**config.mk**
```make
export PLATFORM = asap7
export DESIGN_NAME = dsp_mul_arbiter
export DESIGN_NICKNAME = d
export VERILOG_FILES = /design/src/rtl/dsp_mul_arbiter.sv
export SDC_FILE = /design/constraint.sdc
export NUM_CORES = 1
export LEC_CHECK = 0
export BUFFER_PORTS_ARGS = -buffer_cell BUFx3_ASAP7_75t_R
export CAP_MARGIN = 0
export CORE_AREA = 1 1 36.9 37.1
export CORNER = TC
export DETAILED_ROUTE_END_ITERATION = 6
export DIE_AREA = 0 0 37.9 38.1
export RECOVER_POWER = 25
export SLEW_MARGIN = 20
export SYNTH_ARGS = -nofsm -noshare
export SYNTH_HDL_FRONTEND = slang
export SYNTH_SLANG_ARGS = --single-unit
```
**constraint.sdc**
```tcl
# times in ps, capacitances in fF
create_clock -name clk -period 330 [get_ports clk]
set_input_delay 0 -clock clk [delete_from_list [all_inputs] [get_ports clk]]
set_output_delay 0 -clock clk [all_outputs]
set_load 10 [all_outputs]
```
**src/rtl/dsp_mul_arbiter.sv**
```systemverilog
// dsp_mul_arbiter: shares one pipelined DSP multiplier (fixed latency LAT) among NREQ
// requesters. Round-robin grant, one issue per cycle. Request IDs ride a tag shift
// register alongside the DSP pipeline. Products land in a credit-protected
// first-word-fall-through FIFO, so downstream backpressure never drops a result.
//
// Ports:
//   clk, rst_n              clock (rising edge), asynchronous active-low reset
//   req_valid/req_ready     per-requester handshake; req_ready is a one-hot grant
//   req_a, req_b            packed operands, requester i at [i*AW +: AW] / [i*BW +: BW]
//   mul_a, mul_b            registered operands to the DSP multiplier
//   mul_p                   DSP multiplier product
//   rsp_valid/rsp_ready     response handshake at the FIFO head
//   rsp_id, rsp_data        requester index and product of the head entry (0 when empty)
//   busy                    any request in flight or buffered
//
// Optional feature (macro DSP_ARB_PERF_EN): adds saturating 32-bit counters
//   perf_issue (handshakes) and perf_stall (cycles with a request but no credit).

module dsp_mul_arbiter #(
  parameter int unsigned NREQ   = 4,
  parameter int unsigned LAT    = 3,
  parameter int unsigned AW     = 27,
  parameter int unsigned BW     = 18,
  parameter int unsigned PW     = 48,
  parameter int unsigned FIFO_D = 8
) (
  input  logic                    clk,
  input  logic                    rst_n,
  input  logic [NREQ-1:0]         req_valid,
  output logic [NREQ-1:0]         req_ready,
  input  logic [NREQ*AW-1:0]      req_a,
  input  logic [NREQ*BW-1:0]      req_b,
  output logic [AW-1:0]           mul_a,
  output logic [BW-1:0]           mul_b,
  input  logic [PW-1:0]           mul_p,
  output logic                    rsp_valid,
  input  logic                    rsp_ready,
  output logic [$clog2(NREQ)-1:0] rsp_id,
  output logic [PW-1:0]           rsp_data,
  output logic                    busy
`ifdef DSP_ARB_PERF_EN
  ,
  output logic [31:0]             perf_issue,
  output logic [31:0]             perf_stall
`endif
);

  localparam int unsigned IDW = $clog2(NREQ);
  // Wide enough for inflight + fifo_cnt at their joint maximum.
  localparam int unsigned CW  = $clog2(FIFO_D + LAT + 2);
  localparam int unsigned FAW = (FIFO_D > 1) ? $clog2(FIFO_D) : 1;

  if (FIFO_D < LAT + 2) begin : g_cfg_err
    $error("dsp_mul_arbiter: FIFO_D must be >= LAT+2");
  end

  logic [IDW-1:0] ptr_q;
  logic [IDW-1:0] gnt_idx;
  logic           gnt_found;
  logic           credit_ok;
  logic           issue;
  logic [AW-1:0]  gnt_a;
  logic [BW-1:0]  gnt_b;

  logic [CW-1:0]  inflight_q, inflight_d;
  logic [CW-1:0]  fifo_cnt_q, fifo_cnt_d;

  logic [LAT:0]   tag_v_q;
  logic [IDW-1:0] tag_id_q [LAT+1];

  logic [IDW-1:0] mem_id   [FIFO_D];
  logic [PW-1:0]  mem_data [FIFO_D];
  logic [FAW-1:0] wr_ptr_q, rd_ptr_q;
  logic           fifo_wr;
  logic           fifo_pop;

  // ---------------------------------------------------------------------------
  // Round-robin scan starting at ptr_q. Descending offsets so the smallest
  // offset (closest to ptr_q) is the last assignment and wins.
  // ---------------------------------------------------------------------------
  always_comb begin
    logic [IDW:0] scan;
    gnt_found = 1'b0;
    gnt_idx   = '0;
    scan      = '0;
    for (int k = NREQ - 1; k >= 0; k--) begin
      scan = {1'b0, ptr_q} + (IDW+1)'(k);
      if (scan >= (IDW+1)'(NREQ)) begin
        scan = scan - (IDW+1)'(NREQ);
      end
      if (req_valid[scan[IDW-1:0]]) begin
        gnt_found = 1'b1;
        gnt_idx   = scan[IDW-1:0];
      end
    end
  end

  assign credit_ok = (inflight_q + fifo_cnt_q) < CW'(FIFO_D);
  // rst_n gating keeps req_ready low while reset is held, even with requests pending.
  assign issue     = rst_n & credit_ok & gnt_found;
  assign req_ready = issue ? (NREQ'(1) << gnt_idx) : '0;

  assign gnt_a = req_a[int'(gnt_idx) * AW +: AW];
  assign gnt_b = req_b[int'(gnt_idx) * BW +: BW];

  // ---------------------------------------------------------------------------
  // Issue stage and round-robin pointer.
  // ---------------------------------------------------------------------------
  always_ff @(posedge clk or negedge rst_n) begin
    if (!rst_n) begin
      ptr_q <= '0;
      mul_a <= '0;
      mul_b <= '0;
    end else if (issue) begin
      ptr_q <= (gnt_idx == IDW'(NREQ - 1)) ? '0 : gnt_idx + IDW'(1);
      mul_a <= gnt_a;
      mul_b <= gnt_b;
    end
  end

  // ---------------------------------------------------------------------------
  // Tag pipe: stage 0 lines up with mul_a/mul_b, stage LAT with mul_p.
  // ---------------------------------------------------------------------------
  always_ff @(posedge clk or negedge rst_n) begin
    if (!rst_n) begin
      tag_v_q <= '0;
      for (int k = 0; k <= LAT; k++) begin
        tag_id_q[k] <= '0;
      end
    end else begin
      tag_v_q     <= {tag_v_q[LAT-1:0], issue};
      tag_id_q[0] <= gnt_idx;
      for (int k = 1; k <= LAT; k++) begin
        tag_id_q[k] <= tag_id_q[k-1];
      end
    end
  end

  // ---------------------------------------------------------------------------
  // Response FIFO (first-word-fall-through) and credit counters.
  // ---------------------------------------------------------------------------
  assign fifo_wr   = tag_v_q[LAT];
  assign rsp_valid = (fifo_cnt_q != '0);
  assign fifo_pop  = rsp_valid & rsp_ready;

  always_comb begin
    inflight_d = inflight_q + CW'(issue) - CW'(fifo_wr);
    fifo_cnt_d = fifo_cnt_q + CW'(fifo_wr) - CW'(fifo_pop);
  end

  always_ff @(posedge clk) begin
    if (fifo_wr) begin
      mem_id[wr_ptr_q]   <= tag_id_q[LAT];
      mem_data[wr_ptr_q] <= mul_p;
    end
  end

  always_ff @(posedge clk or negedge rst_n) begin
    if (!rst_n) begin
      wr_ptr_q   <= '0;
      rd_ptr_q   <= '0;
      inflight_q <= '0;
      fifo_cnt_q <= '0;
    end else begin
      inflight_q <= inflight_d;
      fifo_cnt_q <= fifo_cnt_d;
      if (fifo_wr) begin
        wr_ptr_q <= (wr_ptr_q == FAW'(FIFO_D - 1)) ? '0 : wr_ptr_q + FAW'(1);
      end
      if (fifo_pop) begin
        rd_ptr_q <= (rd_ptr_q == FAW'(FIFO_D - 1)) ? '0 : rd_ptr_q + FAW'(1);
      end
    end
  end

  assign rsp_id   = rsp_valid ? mem_id[rd_ptr_q]   : '0;
  assign rsp_data = rsp_valid ? mem_data[rd_ptr_q] : '0;
  assign busy     = (inflight_q != '0) | (fifo_cnt_q != '0);

`ifdef DSP_ARB_PERF_EN
  // ---------------------------------------------------------------------------
  // Saturating performance counters.
  // ---------------------------------------------------------------------------
  logic stall_cyc;
  assign stall_cyc = (|req_valid) & ~credit_ok;

  always_ff @(posedge clk or negedge rst_n) begin
    if (!rst_n) begin
      perf_issue <= '0;
      perf_stall <= '0;
    end else begin
      if (issue && (perf_issue != 32'hFFFF_FFFF)) begin
        perf_issue <= perf_issue + 32'd1;
      end
      if (stall_cyc && (perf_stall != 32'hFFFF_FFFF)) begin
        perf_stall <= perf_stall + 32'd1;
      end
    end
  end
`endif

endmodule

```
**asap7_excerpts/config.mk**
```make
# Excerpt of asap7/config.mk
# A value set with ?= is a default, which the design's own settings replace.
export DONT_USE_CELLS          = *x1p*_ASAP7* *xp*_ASAP7*
export DONT_USE_CELLS          += SDF* ICG*
export IO_PLACER_H             ?= M4
export IO_PLACER_V             ?= M5
export MIN_ROUTING_LAYER       ?= M2
export MIN_CLK_ROUTING_LAYER   ?= M4
export MAX_ROUTING_LAYER       ?= M7
```
**asap7_excerpts/tech.lef**
```lef
# Excerpt of asap7/lef/asap7_tech_1x_201209.lef
LAYER M2
  TYPE ROUTING ;
  DIRECTION HORIZONTAL ;
  WIDTH 0.018 ;
  PITCH 0.045 0.036 ;
END M2
LAYER M3
  TYPE ROUTING ;
  DIRECTION VERTICAL ;
  PITCH 0.036 ;
  WIDTH 0.018 ;
END M3
LAYER M4
  TYPE ROUTING ;
  DIRECTION HORIZONTAL ;
  PITCH 0.048 ;
  WIDTH 0.024 ;
END M4
LAYER M5
  TYPE ROUTING ;
  DIRECTION VERTICAL ;
  PITCH 0.048 ;
  WIDTH 0.024 ;
END M5
LAYER M6
  TYPE ROUTING ;
  DIRECTION HORIZONTAL ;
  PITCH 0.064 ;
  WIDTH 0.032 ;
END M6
LAYER M7
  TYPE ROUTING ;
  DIRECTION VERTICAL ;
  PITCH 0.064 ;
  WIDTH 0.032 ;
  TYPE ROUTING ;
  DIRECTION VERTICAL ;
END M7
# Excerpt of asap7/lef/asap7sc7p5t_28_R_1x_220121a.lef
SITE asap7sc7p5t
  CLASS CORE ;
  SIZE 0.054 BY 0.270 ;
END asap7sc7p5t
```
**asap7_excerpts/setRC.tcl**
```tcl
# Excerpt of asap7/setRC.tcl
# Resistance in kohm and capacitance in fF, per um of wire. Final timing uses extracted values instead.
set_layer_rc -layer M2 -resistance 4.62311E-02 -capacitance 1.84542E-01
set_layer_rc -layer M3 -resistance 3.63251E-02 -capacitance 1.53955E-01
set_layer_rc -layer M4 -resistance 2.03083E-02 -capacitance 1.89434E-01
set_layer_rc -layer M5 -resistance 1.93005E-02 -capacitance 1.71593E-01
set_layer_rc -layer M6 -resistance 1.18619E-02 -capacitance 1.76146E-01
set_layer_rc -layer M7 -resistance 1.25311E-02 -capacitance 1.47030E-01
set_wire_rc -signal -resistance 3.23151E-02 -capacitance 1.73323E-01
set_wire_rc -clock -resistance 5.13971E-02 -capacitance 1.44549E-01
```
**asap7_excerpts/cells.lib**
```liberty
/* Parts of the Liberty data used for synthesis and timing (excerpt, values as in the source).
   Cells: for some kinds of gate, the type with the most total area after synthesis of the first
   run. Some cells of the worst setup path after layout of the first run are included. Some of that
   path's arcs have their delay table, in full. Further tables are examples, with their first few
   index points only. All files have the units and conditions of the first. Other cells, attributes
   and tables are omitted. */
/* asap7/lib/NLDM/asap7sc7p5t_AO_RVT_TT_nldm_211120.lib.gz */
library (asap7sc7p5t_AO_RVT_TT_nldm_211120) {
  delay_model : table_lookup;
  capacitive_load_unit (1,ff);
  leakage_power_unit : "1pW";
  time_unit : "1ps";
  voltage_unit : "1V";
  nom_temperature : 25;
  nom_voltage : 0.7;
  operating_conditions (PVT_0P7V_25C) {
    process : 1;
    temperature : 25;
    voltage : 0.7;
  }
  cell (AO21x1_ASAP7_75t_R) {
    area : 0.08748;
    leakage_power () {
      value : 121.333;
    }
    pin (Y) {
      direction : output;
      function : "(A1 * A2) + (B)";
      max_capacitance : 46.08;
    }
    pin (A1) {
      direction : input;
      capacitance : 0.556025;
      rise_capacitance : 0.556025;
      fall_capacitance : 0.547479;
    }
    pin (A2) {
      direction : input;
      capacitance : 0.57002;
      rise_capacitance : 0.57002;
      fall_capacitance : 0.56961;
    }
    pin (B) {
      direction : input;
      capacitance : 0.570737;
      rise_capacitance : 0.56451;
      fall_capacitance : 0.570737;
    }
  }
}
/* asap7/lib/NLDM/asap7sc7p5t_INVBUF_RVT_TT_nldm_220122.lib.gz */
library (asap7sc7p5t_INVBUF_RVT_TT_nldm_211120) {
  lu_table_template (delay_template_7x7_x1) {
    variable_1 : input_net_transition;
    variable_2 : total_output_net_capacitance;
  }
  cell (BUFx3_ASAP7_75t_R) {
    area : 0.08748;
    pin (Y) {
      direction : output;
      function : "A";
      max_capacitance : 92.16;
      timing () {
        related_pin : "A";
        timing_sense : positive_unate;
        timing_type : combinational;
        cell_rise (delay_template_7x7_x1) {
          index_1 ("5, 10, 20, 40, 80, 160, 320");
          index_2 ("1.44, 2.88, 5.76, 11.52, 23.04, 46.08, 92.16");
          values ( \
            "15.3359, 17.743, 21.9643, 29.8402, 45.2127, 75.7325, 136.685", \
            "17.108, 19.5031, 23.7218, 31.6066, 46.9681, 77.5072, 138.462", \
            "20.3993, 22.7706, 26.961, 34.7612, 50.1283, 80.6707, 141.619", \
            "25.6271, 28.069, 32.3295, 40.228, 55.5787, 85.9752, 146.954", \
            "32.6833, 35.2581, 39.5581, 47.4627, 62.842, 93.3083, 154.336", \
            "41.9449, 44.8229, 49.3642, 57.2867, 72.6131, 103.187, 164.469", \
            "53.6869, 56.99, 62.0785, 70.2437, 85.4655, 115.86, 176.886" \
          );
        }
      }
    }
    pin (A) {
      direction : input;
      capacitance : 0.62959;
      rise_capacitance : 0.62959;
      fall_capacitance : 0.629566;
    }
  }
  cell (INVx2_ASAP7_75t_R) {
    area : 0.05832;
    pin (Y) {
      direction : output;
      function : "!A";
      max_capacitance : 92.16;
      timing () {
        related_pin : "A";
        timing_sense : negative_unate;
        timing_type : combinational;
        cell_rise (delay_template_7x7_x1) {
          index_1 ("5, 10, 20, 40, 80, 160, 320");
          index_2 ("1.44, 2.88, 5.76, 11.52, 23.04, 46.08, 92.16");
          values ( \
            "6.49347, 9.41474, 15.2047, 26.5584, 49.3146, 94.8683, 185.85", \
            "8.27935, 11.1874, 16.9408, 28.3718, 51.0889, 96.5722, 187.521", \
            "11.0707, 14.8192, 20.7805, 32.1129, 54.7735, 100.292, 191.147", \
            "14.8689, 20.0835, 27.8112, 39.6002, 62.1793, 107.58, 198.812", \
            "20.0249, 27.2426, 38.1003, 53.869, 77.4781, 122.866, 213.88", \
            "27.0267, 36.9854, 52.263, 74.0819, 105.708, 153.744, 243.782", \
            "36.7686, 50.5268, 71.2707, 101.886, 145.512, 209.626, 305.512" \
          );
        }
      }
    }
    pin (A) {
      direction : input;
      capacitance : 1.19281;
      rise_capacitance : 1.19281;
      fall_capacitance : 1.19161;
    }
  }
}
/* asap7/lib/NLDM/asap7sc7p5t_OA_RVT_TT_nldm_211120.lib.gz */
library (asap7sc7p5t_OA_RVT_TT_nldm_211120) {
  cell (OA211x2_ASAP7_75t_R) {
    area : 0.11664;
    leakage_power () {
      value : 158.446;
    }
    pin (Y) {
      direction : output;
      function : "(A1 * B * C) + (A2 * B * C)";
      max_capacitance : 92.16;
    }
    pin (A1) {
      direction : input;
      capacitance : 0.488092;
      rise_capacitance : 0.483123;
      fall_capacitance : 0.488092;
    }
    pin (A2) {
      direction : input;
      capacitance : 0.516908;
      rise_capacitance : 0.516651;
      fall_capacitance : 0.516908;
    }
    pin (B) {
      direction : input;
      capacitance : 0.393812;
      rise_capacitance : 0.393812;
      fall_capacitance : 0.387549;
    }
    pin (C) {
      direction : input;
      capacitance : 0.404454;
      rise_capacitance : 0.404454;
      fall_capacitance : 0.395856;
    }
  }
}
/* asap7/lib/NLDM/asap7sc7p5t_SEQ_RVT_TT_nldm_220123.lib */
library (asap7sc7p5t_SEQ_RVT_TT_nldm_220123) {
  power_lut_template (passive_power_template_7x1) {
    variable_1 : input_transition_time;
  }
  cell (DFFHQNx1_ASAP7_75t_R) {
    area : 0.2916;
    leakage_power () {
      value : 229.737;
    }
    pin (QN) {
      direction : output;
      function : "IQN";
      max_capacitance : 46.08;
    }
    pin (CLK) {
      direction : input;
      capacitance : 0.474736;
      rise_capacitance : 0.474467;
      fall_capacitance : 0.474736;
      internal_power () {
        when : "(!D * !QN)";
        fall_power (passive_power_template_7x1) {
          index_1 ("5, 10");
          values ( \
            "0.573837, 0.570405" \
          );
        }
      }
    }
    pin (D) {
      direction : input;
      capacitance : 0.558822;
      rise_capacitance : 0.558822;
      fall_capacitance : 0.555706;
    }
    ff (IQN,IQNN) {
      clocked_on : "CLK";
      next_state : "!D";
    }
  }
}
/* asap7/lib/NLDM/asap7sc7p5t_SIMPLE_RVT_TT_nldm_211120.lib.gz */
library (asap7sc7p5t_SIMPLE_RVT_TT_nldm_211120) {
  lu_table_template (delay_template_7x7_x1) {
    variable_1 : input_net_transition;
    variable_2 : total_output_net_capacitance;
  }
  power_lut_template (power_template_7x7_x1) {
    variable_1 : input_transition_time;
    variable_2 : total_output_net_capacitance;
  }
  cell (AND3x1_ASAP7_75t_R) {
    area : 0.08748;
    pin (Y) {
      direction : output;
      function : "(A * B * C)";
      max_capacitance : 46.08;
      timing () {
        related_pin : "A";
        timing_sense : positive_unate;
        timing_type : combinational;
        cell_rise (delay_template_7x7_x1) {
          index_1 ("5, 10, 20, 40, 80, 160, 320");
          index_2 ("0.72, 1.44, 2.88, 5.76, 11.52, 23.04, 46.08");
          values ( \
            "21.9032, 25.6856, 32.1542, 43.9193, 66.7778, 112.209, 202.934", \
            "23.199, 27.0287, 33.423, 45.264, 68.1175, 113.545, 204.27", \
            "26.0651, 29.7847, 36.242, 48.0587, 70.9473, 116.391, 207.117", \
            "30.938, 34.7693, 41.3084, 53.1461, 75.9972, 121.454, 212.187", \
            "37.527, 41.366, 47.9587, 60.032, 83.1851, 128.678, 219.423", \
            "46.8281, 50.8046, 57.4809, 69.4922, 92.6312, 138.593, 229.408", \
            "59.5596, 63.9331, 70.9588, 83.0421, 106.127, 151.84, 243.007" \
          );
        }
      }
    }
    pin (A) {
      direction : input;
      capacitance : 0.589755;
      rise_capacitance : 0.589102;
      fall_capacitance : 0.589755;
    }
    pin (B) {
      direction : input;
      capacitance : 0.553015;
      rise_capacitance : 0.553015;
      fall_capacitance : 0.541101;
    }
    pin (C) {
      direction : input;
      capacitance : 0.55229;
      rise_capacitance : 0.55229;
      fall_capacitance : 0.539277;
    }
  }
  cell (NOR2x1_ASAP7_75t_R) {
    area : 0.08748;
    leakage_power () {
      value : 82.0628;
    }
    pin (Y) {
      direction : output;
      function : "(!A * !B)";
      max_capacitance : 46.08;
      internal_power () {
        related_pin : "B";
        rise_power (power_template_7x7_x1) {
          index_1 ("5, 10, 20");
          index_2 ("0.72, 1.44, 2.88");
          values ( \
            "0.228081, 0.232551, 0.235763", \
            "0.22085, 0.227728, 0.229636", \
            "0.215885, 0.21955, 0.223622" \
          );
        }
      }
    }
    pin (A) {
      direction : input;
      capacitance : 1.00136;
      rise_capacitance : 0.963743;
      fall_capacitance : 1.00136;
    }
    pin (B) {
      direction : input;
      capacitance : 1.01718;
      rise_capacitance : 1.01718;
      fall_capacitance : 1.01471;
    }
  }
}
```
### Word-level counts from Yosys, hierarchy flattened

Memory sizes are Yosys's and may differ from the RTL's.
Index checks and enable logic that the tools add are counted.

* ROM bits: 0
* word-level logic and storage cells: 80
* memories kept: 2
* memory bits (writable): 400
* bits in latches: 0
* bits in registers: 73
* output and inout port bits: 101

Memories
* mem_data: depth 8, bits a word 48, read ports 1, clocked after memory_dff 0, write ports 1, RTL line 72 `logic [PW-1:0] mem_data [FIFO_D];`
* mem_id: depth 8, bits a word 2, read ports 1, clocked after memory_dff 0, write ports 1, RTL line 71 `logic [IDW-1:0] mem_id [FIFO_D];`

* eq/ne operators: 3
* divide/modulo/power cells: 0
* shift operators: 3
* reductions and logical operators: 2
* mux-type cells: 28
* add/subtract/negate cells: 15
* bitwise gates (word level): 4
* $lt $le $gt $ge: 9
* multiply operators: 2

Operators with widths (number)
* variable part select 108 x 8 -> 27 bit: 1
* variable part select 72 x 8 -> 18 bit: 1
* 2-to-1 mux 48 bit: 1
* 2-to-1 mux 2 bit: 10
* < comparator 2 x 3 -> 1 bit, second input constant: 4
* 2-to-1 mux 1 bit: 10
* >= comparator 3 bit, second input constant: 3
* adder 4 x 1 -> 4 bit: 2
* binary-select mux 1 bit (select 2 bit): 4
* nonzero test 4 bit: 2
* subtractor 2 x 1 -> 2 bit, second input constant: 4
* subtractor 4 x 1 -> 4 bit: 2
* multiplier 2 x 5 -> 7 bit, second input constant: 1
* adder 2 x 2 -> 3 bit, second input constant: 2
* adder 3 x 1 -> 3 bit, second input constant: 2
* equality test 3 bit, second input constant: 2
* multiplier 2 x 4 -> 6 bit, second input constant: 1
* 2-to-1 mux 3 bit: 2
* adder 4 bit: 1
* < comparator 4 bit, second input constant: 1
* 2-to-1 mux 4 bit: 1
* left shift 1 x 2 -> 4 bit, first input constant: 1
* adder 2 x 1 -> 3 bit, second input constant: 1
* AND 1 bit: 3
* 4 further kinds: 4

### Depth between registers and ports, before layout

Gate-level depths: netlist of the first run.

* word-level depth: 12
* depth in mapped cells: 8
* mapped depth without buffers: 7

### Least setup slack after synthesis of the first run

OpenSTA, ideal clock, no wires.

* path kind: register -> register
* start: register inflight_q[0]
* end: register inflight_q[2]
* setup slack: -13.4 ps
* clock period less this slack: 343.4 ps
* stages on the path, launching flop included: 9
* arrival: 324.5 ps
* path through: DFFASRHQNx1 > OR3x1 > AO222x2 > XNOR2x1 > NOR2x2 > BUFx3 > NAND2x1 > FAx1 > XNOR2x2

* word-level cells in the longest chain between the ends: 6

Ends and longest elaborated chain
* from (decl): RTL line 65 `logic [CW-1:0] inflight_q, inflight_d;`
* from (signal assigned): RTL line 165 `inflight_q <= inflight_d;`
* adder 4 bit: RTL line 98 `assign credit_ok = (inflight_q + fifo_cnt_q) < CW'(FIFO_D);`
* < comparator 4 bit: RTL line 98
* AND 1 bit (2 in a row): RTL line 100 `assign issue = rst_n & credit_ok & gnt_found;`
* named net issue: RTL line 61 `logic issue;`
* adder 4 x 1 -> 4 bit: RTL line 147 `inflight_d = inflight_q + CW'(issue) - CW'(fifo_wr);`
* subtractor 4 x 1 -> 4 bit: RTL line 147
* named net inflight_d[2]: RTL line 65

The timed path passes the listed nets, and every way through them passes these cells.
A chain may end at the register's enable or synchronous reset.

### Worst setup path in the final report of the first run

* start: register ptr_q[1]
* end: output port req_ready[0]

* word-level cells in the longest chain between the ends: 11
* elaborated cells on any way between the ends: 34

Ends and longest elaborated chain
* from (decl): RTL line 57 `logic [IDW-1:0] ptr_q;`
* from (signal assigned): RTL line 115 `ptr_q <= (gnt_idx == IDW'(NREQ - 1)) ? '0 : gnt_idx + IDW'(1);`
* adder 2 x 2 -> 3 bit: RTL line 87 `scan = {1'b0, ptr_q} + (IDW+1)'(k);`
* >= comparator 3 bit / subtractor 2 x 1 -> 2 bit (equally long branches): RTL line 88, 89
* 2-to-1 mux 2 bit: RTL line 88 `if (scan >= (IDW+1)'(NREQ)) begin`
* binary-select mux 1 bit (select 2 bit): RTL line 91 `if (req_valid[scan[IDW-1:0]]) begin`
* 2-to-1 mux 1 bit (implied by the code): RTL line 91
* 2-to-1 mux 2 bit / 2-to-1 mux 1 bit (equally long branches) (4 in a row): RTL line 91
* left shift 1 x 2 -> 4 bit / AND 1 bit (equally long branches): RTL line 101, 100
* 2-to-1 mux 4 bit (*): RTL line 101 `assign req_ready = issue ? (NREQ'(1) << gnt_idx) : '0;`
* to (decl): RTL line 30 `output logic [NREQ-1:0] req_ready,`

Mark *: on every way between the ends. The rest lies on a longest branch, timed or not. The select of a mux whose other input is x is not followed.

### Cells and area after synthesis of the first run, for the excerpt's cell types

Cells by type
* DFFHQNx1: number 400, total area 116.640 µm²
* NOR2x1: number 388, total area 33.942 µm²
* AO21x1: number 384, total area 33.592 µm²
* OA211x2: number 202, total area 23.561 µm²
* AND3x1: number 62, total area 5.424 µm²
* BUFx3: number 7, total area 0.612 µm²
* types not in the excerpt (25): number 1247, total area 131.541 µm²
* all cells: number 2690, total area 345.313 µm²

### Worst setup path after layout of the first run, arc by arc

Loads are pin plus wire capacitance. Wire resistance can move a delay away from a plain table lookup.

* path kind: register -> output
* clock arrival at the launching flip-flop: 101.8 ps

Arcs
* DFFASRHQNx1: timing arc CLK->QN, edge in and out rise->fall, input wire delay 0.0 ps, input slew 17.4 ps, load 3.41 fF, arc delay 73.7 ps, arrival at the output 175.5 ps
* INVx2: timing arc A->Y, edge in and out fall->rise, input wire delay 0.4 ps, input slew 42.6 ps, load 4.29 fF, arc delay 24.3 ps, arrival at the output 200.2 ps
* AO221x1: timing arc C->Y, edge in and out rise->rise, input wire delay 0.2 ps, input slew 29.8 ps, load 0.67 fF, arc delay 25.4 ps, arrival at the output 225.8 ps
* AO22x1: timing arc B2->Y, edge in and out rise->rise, input wire delay 0.1 ps, input slew 13.8 ps, load 3.24 fF, arc delay 34.4 ps, arrival at the output 260.3 ps
* BUFx3: timing arc A->Y, edge in and out rise->rise, input wire delay 0.2 ps, input slew 34.7 ps, load 22.82 fF, arc delay 47.6 ps, arrival at the output 308.1 ps
* AND3x1: timing arc A->Y, edge in and out rise->rise, input wire delay 8.6 ps, input slew 82.1 ps, load 1.32 fF, arc delay 41.0 ps, arrival at the output 357.6 ps
* BUFx6f: timing arc A->Y, edge in and out rise->rise, input wire delay 0.1 ps, input slew 19.3 ps, load 10.70 fF, arc delay 24.6 ps, arrival at the output 382.3 ps

* arrival: 384.1 ps
* data required time: 330.0 ps
* setup slack: -54.1 ps

==> results of run 1 <==
logic make-up after synthesis:
group | after synthesis | share of synthesized area
AND/OR/NAND/NOR | 791 | 0.201
XOR/XNOR | 17 | 0.00794
buffers and inverters | 512 | 0.0854
adder cells (fa/ha/maj) | 2 | 0.00118
other | 1 | 0.000127
AO/OA/AOI/OAI | 894 | 0.287
flip-flops | 473 | 0.418
repair_timing:
| action | 4_1_cts | 5_1_grt |
|---|---|---|
| pin swaps | 7 | 7 |
| gates cloned | 6 | 5 |
| hold buffers | 669 | 271 |
| endpoints found under the setup margin | 57 | 96 |
| hold endpoints to repair | 515 | 45 |
| resized for setup | 171 | 51 |
| setup buffers | 20 | 10 |
worst min-delay path, delay by kind of cell:
family | cells | cell delay [ps]
AO/OA/AOI/OAI | 1 | 24
buffers and inverters | 5 | 96
layer usage:
metal  part of all wire  GRT usage  wire [um]
M7                    0          0          0
M6                    0          0          0
M5                0.032    0.00996        313
M4                 0.11     0.0245       1040
M3                 0.49      0.150       4810
M2                 0.37      0.163       3680
power groups by stage:
| stage | registers [uW] | logic, uW | clock network (uW) |
|---|---|---|---|
| after detailed placement | 3840 | 6340 | 0 |
| final | 3780 | 7380 | 1430 |
| after CTS | 3780 | 7180 | 1450 |
| after global placement | 3840 | 6320 | 0 |
| after floorplan | 3790 | 5360 | 0 |
| after global routing | 3830 | 7660 | 1500 |
layout by cell type (no fill, tap or decap), types with 8 or more instances in the layout:
cell,netlist,final
AND3x4,0,13
DFFASRHQNx1,73,73
AO21x1,384,384
INVx1,277,272
BUFx12f,0,19
AND3x1,62,43
BUFx10,0,14
AO31x2,45,45
BUFx24,0,9
BUFx16f,0,32
XNOR2x2,8,8
TIEHIx1,1,73
BUFx2,225,988
DFFHQNx1,400,400
NOR2x1,388,388
AO221x1,93,93
NAND2x1,221,215
OA211x2,202,202
BUFx6f,0,71
OR3x1,105,105
OA21x2,156,156
BUFx3,7,274
XOR2x2,8,8
state kept, by name, summed over array words and instances (netlist names):
name,flops
tag_id_q,8
mem_id,16
mem_data,384
fifo_cnt_q,4
tag_v_q,4
wr_ptr_q,3
rd_ptr_q,3
mul_a,27
mul_b,18
inflight_q,4
ptr_q,2
through the flow:
stage               instance area [um^2]  TNS (ps)  total power (uW)
global placement                     380         0             10200
CTS                                  452     -2864             12400
floorplan                            349         0              9150
global route                         475     -3798             13000
detailed placement                   380         0             10200
finish                               475     -2434             12600
cell type report:
cell class	count	area [um^2]
Timing Repair Buffer	1377	118
Tap cell	333	9.71
Sequential cell	473	144
Fill cell	5590	813
Inverter	277	12.2
Multi-Input combinational cell	1704	174
Tie cell	73	3.19
Clock buffer	45	12.3
Clock inverter	7	1.30
worst max-delay path by stage:
stage | start | end | slack [ps] | depth (start not counted)
6_report | ptr_q[1] | req_ready[0] | -54 | 6
4_1_cts | inflight_q[0] | req_ready[1] | -62 | 7
3_3_place_gp | inflight_q[0] | mul_a[18] | 12 | 7
3_5_place_dp | inflight_q[1] | mul_a[8] | 8 | 7
5_1_grt | inflight_q[0] | req_ready[1] | -70 | 7
2_1_floorplan | inflight_q[0] | inflight_q[2] | 2 | 8
==> results.md, run 1 <==
- Outcome: finished with violations
- Failing checks: max-slew violations, negative setup slack
- Critical Path Max Stage Delay: 74 ps
- Core area: roughly 1300 um^2
- CP top delay family: buffers and inverters
- Mapped Cells: 2690
- Routed length per instance: 2.29 um
- TritonCTS clock tree: done
- Sequential power share: 0.300
- CTS clk-pin slew, worst paths: 18 ps
- Hold/Removal Path Class: in -> reg
- Register area share after synthesis: 0.418
- P_leak: 0.402 uW
- RSZ-0062 raised after global routing: true
- Yosys warns: 1
- FF-to-FF End: mem_data[2][18]
- Netlist Area Pre-Place: 345 um^2
- Final Skew: 11.2 ps
- Worst R2R Start: tag_v_q[3]
- Detail Placement HPWL: 5.20 mm
- Routed WL: 9.84 mm
- Setup WS pre-CTS: 8.09 ps
- Max-slew violations: 50
- Gpl congestion: 0.553
- Share of the synthesized area in the top cell type: 0.338
- Fmax: approximately 2.6 GHz
- Hold path endpoint: mem_data[7][39]
- FFs w/ async S/R, synth: 0.154
- CP max stage cell: DFFASRHQNx1
- Htree depth: 1
- Worst-skew pair later-pin latency: roughly 100 ps
- Grt total ovfl: 0
- Sw power: 4950 uW
- Hold Crit Start: mul_p[39]
- DRC Markers: 0
- Critical path startpoint category: flop
- FP Rows: 133
- Largest net degree at the start of global routing: 91
- Initial core utilization: 0.268
- Reg2Reg Depth: 7
- Synth Flop Type: DFFHQNx1
- Post-synthesis cell type with the largest combined area: DFFHQNx1
- Placed insts: ~3300
- DRT Pass-1 Iters: 4
- Final Hold Viols: 0
- Peak VDD IR: 10.9 mV
- CP Max Fanout: 36
- Worst slew margin: -0.0394
- Vias: slightly below 30000
- P_int: 7640 uW
- Hold depth: 6
- Die area: 1440 um^2
- Worst Hold Slack: roughly 5 ps
- Gate power share: 0.586
- Crit. End Element: output pin
- CP Class: reg -> out
- Count of cell types in the netlist: 31
- Clk pwr share: 0.114
- Share of post-route cells with drive strength above 1: 0.477
- Count of final setup violators: 65
- Post-Syn Area per Cell: between 0.1 and 0.15 um^2
- First-pass GRT wire length: roughly 13 mm
- Layout Cells excl Fill: 4289
- Power per Cell Area: 26500 nW/um^2
- Sw Ratio: 0.393
- DRT iter0 DRCs: 779
- Setup slack, reg-to-reg: -10 ps
- Chip width: 37.9 um
- Maximum root-to-sink buffer count: 3
- GRT Total Usage: 0.0718
- Fin crit share: 1.16
- Number of global-route vias before repair: 24700
- PortBufs: 335
- Area growth syn-to-layout: 37.5%
- WP buf/inv: 3
- N_diodes: 0
- Top cells by count, synth: DFFHQNx1, NOR2x1, AO21x1
- CP required: 330 ps
- Die Height: around 38 um
- Most numerous cell in the Yosys netlist: DFFHQNx1
- Maxcap violations: 0
- Inserted Clock Buffers: 28
- Worst slew pin tran: 333 ps
- Worst Path Arrival: 384 ps
- Root buf cell: BUFx8
- Clock Sink Count: around 470
- Post-route minimum period: 384 ps
- Layout Nets: roughly 4200
- Final Util: 0.369
- I/O Pins: 336
- Flops & latches, synth: 473
- Number of nets with antenna violations after routing: 0
- Worst setup margin: -54.1 ps
- Synth top area cells: DFFHQNx1, NOR2x1, AO21x1
- CP cell instances: INVx2, AO221x1, AO22x1, BUFx3, AND3x1, BUFx6f
- Via density: 6.84
(Power assumes the default switching activity.)
==> run 2, diff against run 1 <==
- PLACE_DENSITY: not set -> 0.54
- clock period: 330 -> 386 ps (I/O delays scaled with it)
==> run 2 against run 1 <==
  * The run ends with negative setup slack unresolved
  * Sequential share of layout area is 0.37 points higher
  * Via count is 2.4% lower
  * Power fell by 12%
  * Utilization fell by 0.45 points
  * Critical endpoint is now mul_b[1]
  * Non-clock buffer count down 71
  * Die area unchanged
  * Worst setup slack improved by 39 ps
  * Global-route usage grew 0.43 points
  * Register-to-register slack worse by 4 ps
==> results.md, run 2 (same netlist as run 1, synthesis figures left out) <==
- P_leak: ~0.40 uW
- Sequential power share: 0.293
- RSZ-0062 raised after global routing: true
- Critical Path Max Stage Delay: 81 ps
- P_int: roughly 6700 uW
- Most frequent cells in the layout: BUFx2, DFFHQNx1, NOR2x1
- Sw power: 4350 uW
- WL M4: a little under 1 mm
- DRT Pass-1 Iters: 5
- Worst setup margin: -14.8 ps
- Count of final setup violators: 16
- Maximum root-to-sink buffer count: 3
- Vias: 28600
- CP Class: reg -> reg
- Final Skew: 13.8 ps
- Outcome: finished with violations
- Setup tns final: -59.5 ps
- Worst Path Arrival: 494 ps
- CTS clk-pin slew, worst paths: between 15 and 20 ps
- Via density: a little under 7
- Commonest non-fill, non-tap cell in the layout: BUFx2
- Final Instance Area: 469 um^2
- Layout fillers: 6037
- Most common cell on crit path: BUFx2
- GRT Total Usage: 0.0760
- Crit. End Element: flop
- CP required: roughly 480 ps
- Chip width: around 38 um
- Placed insts: around 3200
- Biggest regs: mem_data x384, mul_a x27, mul_b x18
- Largest net degree at the start of global routing: 91
- Maxcap violations: 0
- Post-route minimum period: approximately 400 ps
- FP Rows: 133
- CP max stage cell: DFFASRHQNx1
- DRT iter0 DRCs: 641
- Worst slew margin: 0.0165
- Core area: approximately 1300 um^2
- Clk pwr share: 0.104
- Failing checks: negative setup slack
- CP Max Fanout: 90
- Area growth syn-to-layout: 35.9%
- Share of post-route cells with drive strength above 1: 0.467
- Htree depth: 1
- First-pass GRT wire length: 14.1 mm
- M2 WL: between 3 and 4 mm
- TritonCTS clock tree: done
- M3 wire len: 4.87 mm
- Max-slew violations: 0
- Number of nets with antenna violations after routing: 0
- CP cell instances: AOI22x1, BUFx8, OA21x2, AO221x1, BUFx2, BUFx2, AO31x2, BUFx2, BUFx2, BUFx2
- Power per Cell Area: around 24000 nW/um^2
- Final Hold Viols: 0
- Worst-skew pair later-pin latency: 106 ps
- Sw Ratio: 0.394
- Initial core utilization: 0.268
- Hold/Removal Path Class: in -> reg
- PortBufs: 335
- Worst slew pin tran: approximately 310 ps
- Number of flip-flops in the largest register: 384
- Clock Sink Count: around 470
- Layout Nets: 4102
- Routed WL: 9.86 mm
- Reg with most FFs: mem_data
- Routed length per instance: 2.34 um
- Final Util: 0.364
- I/O Pins: around 340
- Gate power share: 0.603
- Fin crit share: 1.04
- Peak VDD IR: 9.32 mV
- Critical path startpoint category: flop
- Detail Placement HPWL: 5.34 mm
- Die area: 1440 um^2
- Area after DPL: 377 um^2
- Number of global-route vias before repair: between 20000 and 30000
- Gpl congestion: 0.562
- Fmax: 2.50 GHz
- Grt total ovfl: 0
- N_diodes: 0
- Root buf cell: BUFx8
- DRC Markers: 0
- Inserted Clock Buffers: 29
- Layout Cells excl Fill: 4220
- Die Height: 38.1 um
## run 2: changes by cell type in the layout (fill, tap and decap cells not counted), moves of 10 or more
cell,previous run,this run
AND3x4,13,1
BUFx3,274,284
BUFx12f,19,36
BUFx2,988,898
## run 2: final timing paths
check	from	end	slack, ps	cells past startpoint
worst max-delay path	ptr_q[0]	mul_b[1]	-15	10
worst min-delay path	req_b[5]	mul_b[5]	4	7
worst max register to register	ptr_q[0]	mul_b[1]	-15	10
worst min register to register	tag_id_q[5]	tag_id_q[3]	43	1
max in group asynchronous	rst_n	rd_ptr_q[1]	130	12
min in group asynchronous	rst_n	mul_a[17]	35	10
## run 2: power by group through the flow
stage	logic (uW)	registers [uW]	clock network (uW)
detailed placement	5370	3290	0
finish	6660	3230	1150
CTS	6310	3230	1170
floorplan	4580	3240	0
global route	6930	3280	1220
global placement	5360	3290	0
## run 2: critical path, delay by kind of cell, from the launching register on
family          cells  cell delay (ps)
compound gates      4              120
buf+inv             6              123
flops               1               81
## run 2: cell type report
type	count	area [um^2]	area share
clock buffer	39	10.4	0.0221
sequential	473	144	0.308
tie	73	3.19	0.00681
tap	333	9.71	0.0207
multi-input combinational	1704	172	0.367
timing repair inverter	1	0.0583	0.000124
clock inverter	14	2.11	0.00451
inverter	277	12.2	0.0260
timing repair buffer	1306	115	0.245
## run 2: what timing repair did
action,in CTS,in global routing
setup endpoints to repair,54,64
hold buffers,671,175
endpoints found under the hold margin,516,40
setup buffers,29,10
pin swaps,5,36
gates cloned,19,16
## run 2: routing by layer
metal,vias up,track usage
M6,0,0
M5,2,0.00789
M7,-,0
M1,11400,-
M3,1500,0.161
M4,192,0.0269
M2,15600,0.172
## run 2: per-stage QoR
| step | setup slack (ps) | power (uW) | hold WS (ps) |
|---|---|---|---|
| 4_1_cts | -19.9 | 10700 | -32.7 |
| 6_report | -14.8 | 11000 | 4.44 |
| 5_1_grt | -23.1 | 11400 | -0.00498 |
| 3_3_place_gp | 54.1 | 8660 | -6.15 |
| 2_1_floorplan | 42.6 | 7810 | -21.2 |
| 3_5_place_dp | 52.2 | 8660 | -6.12 |
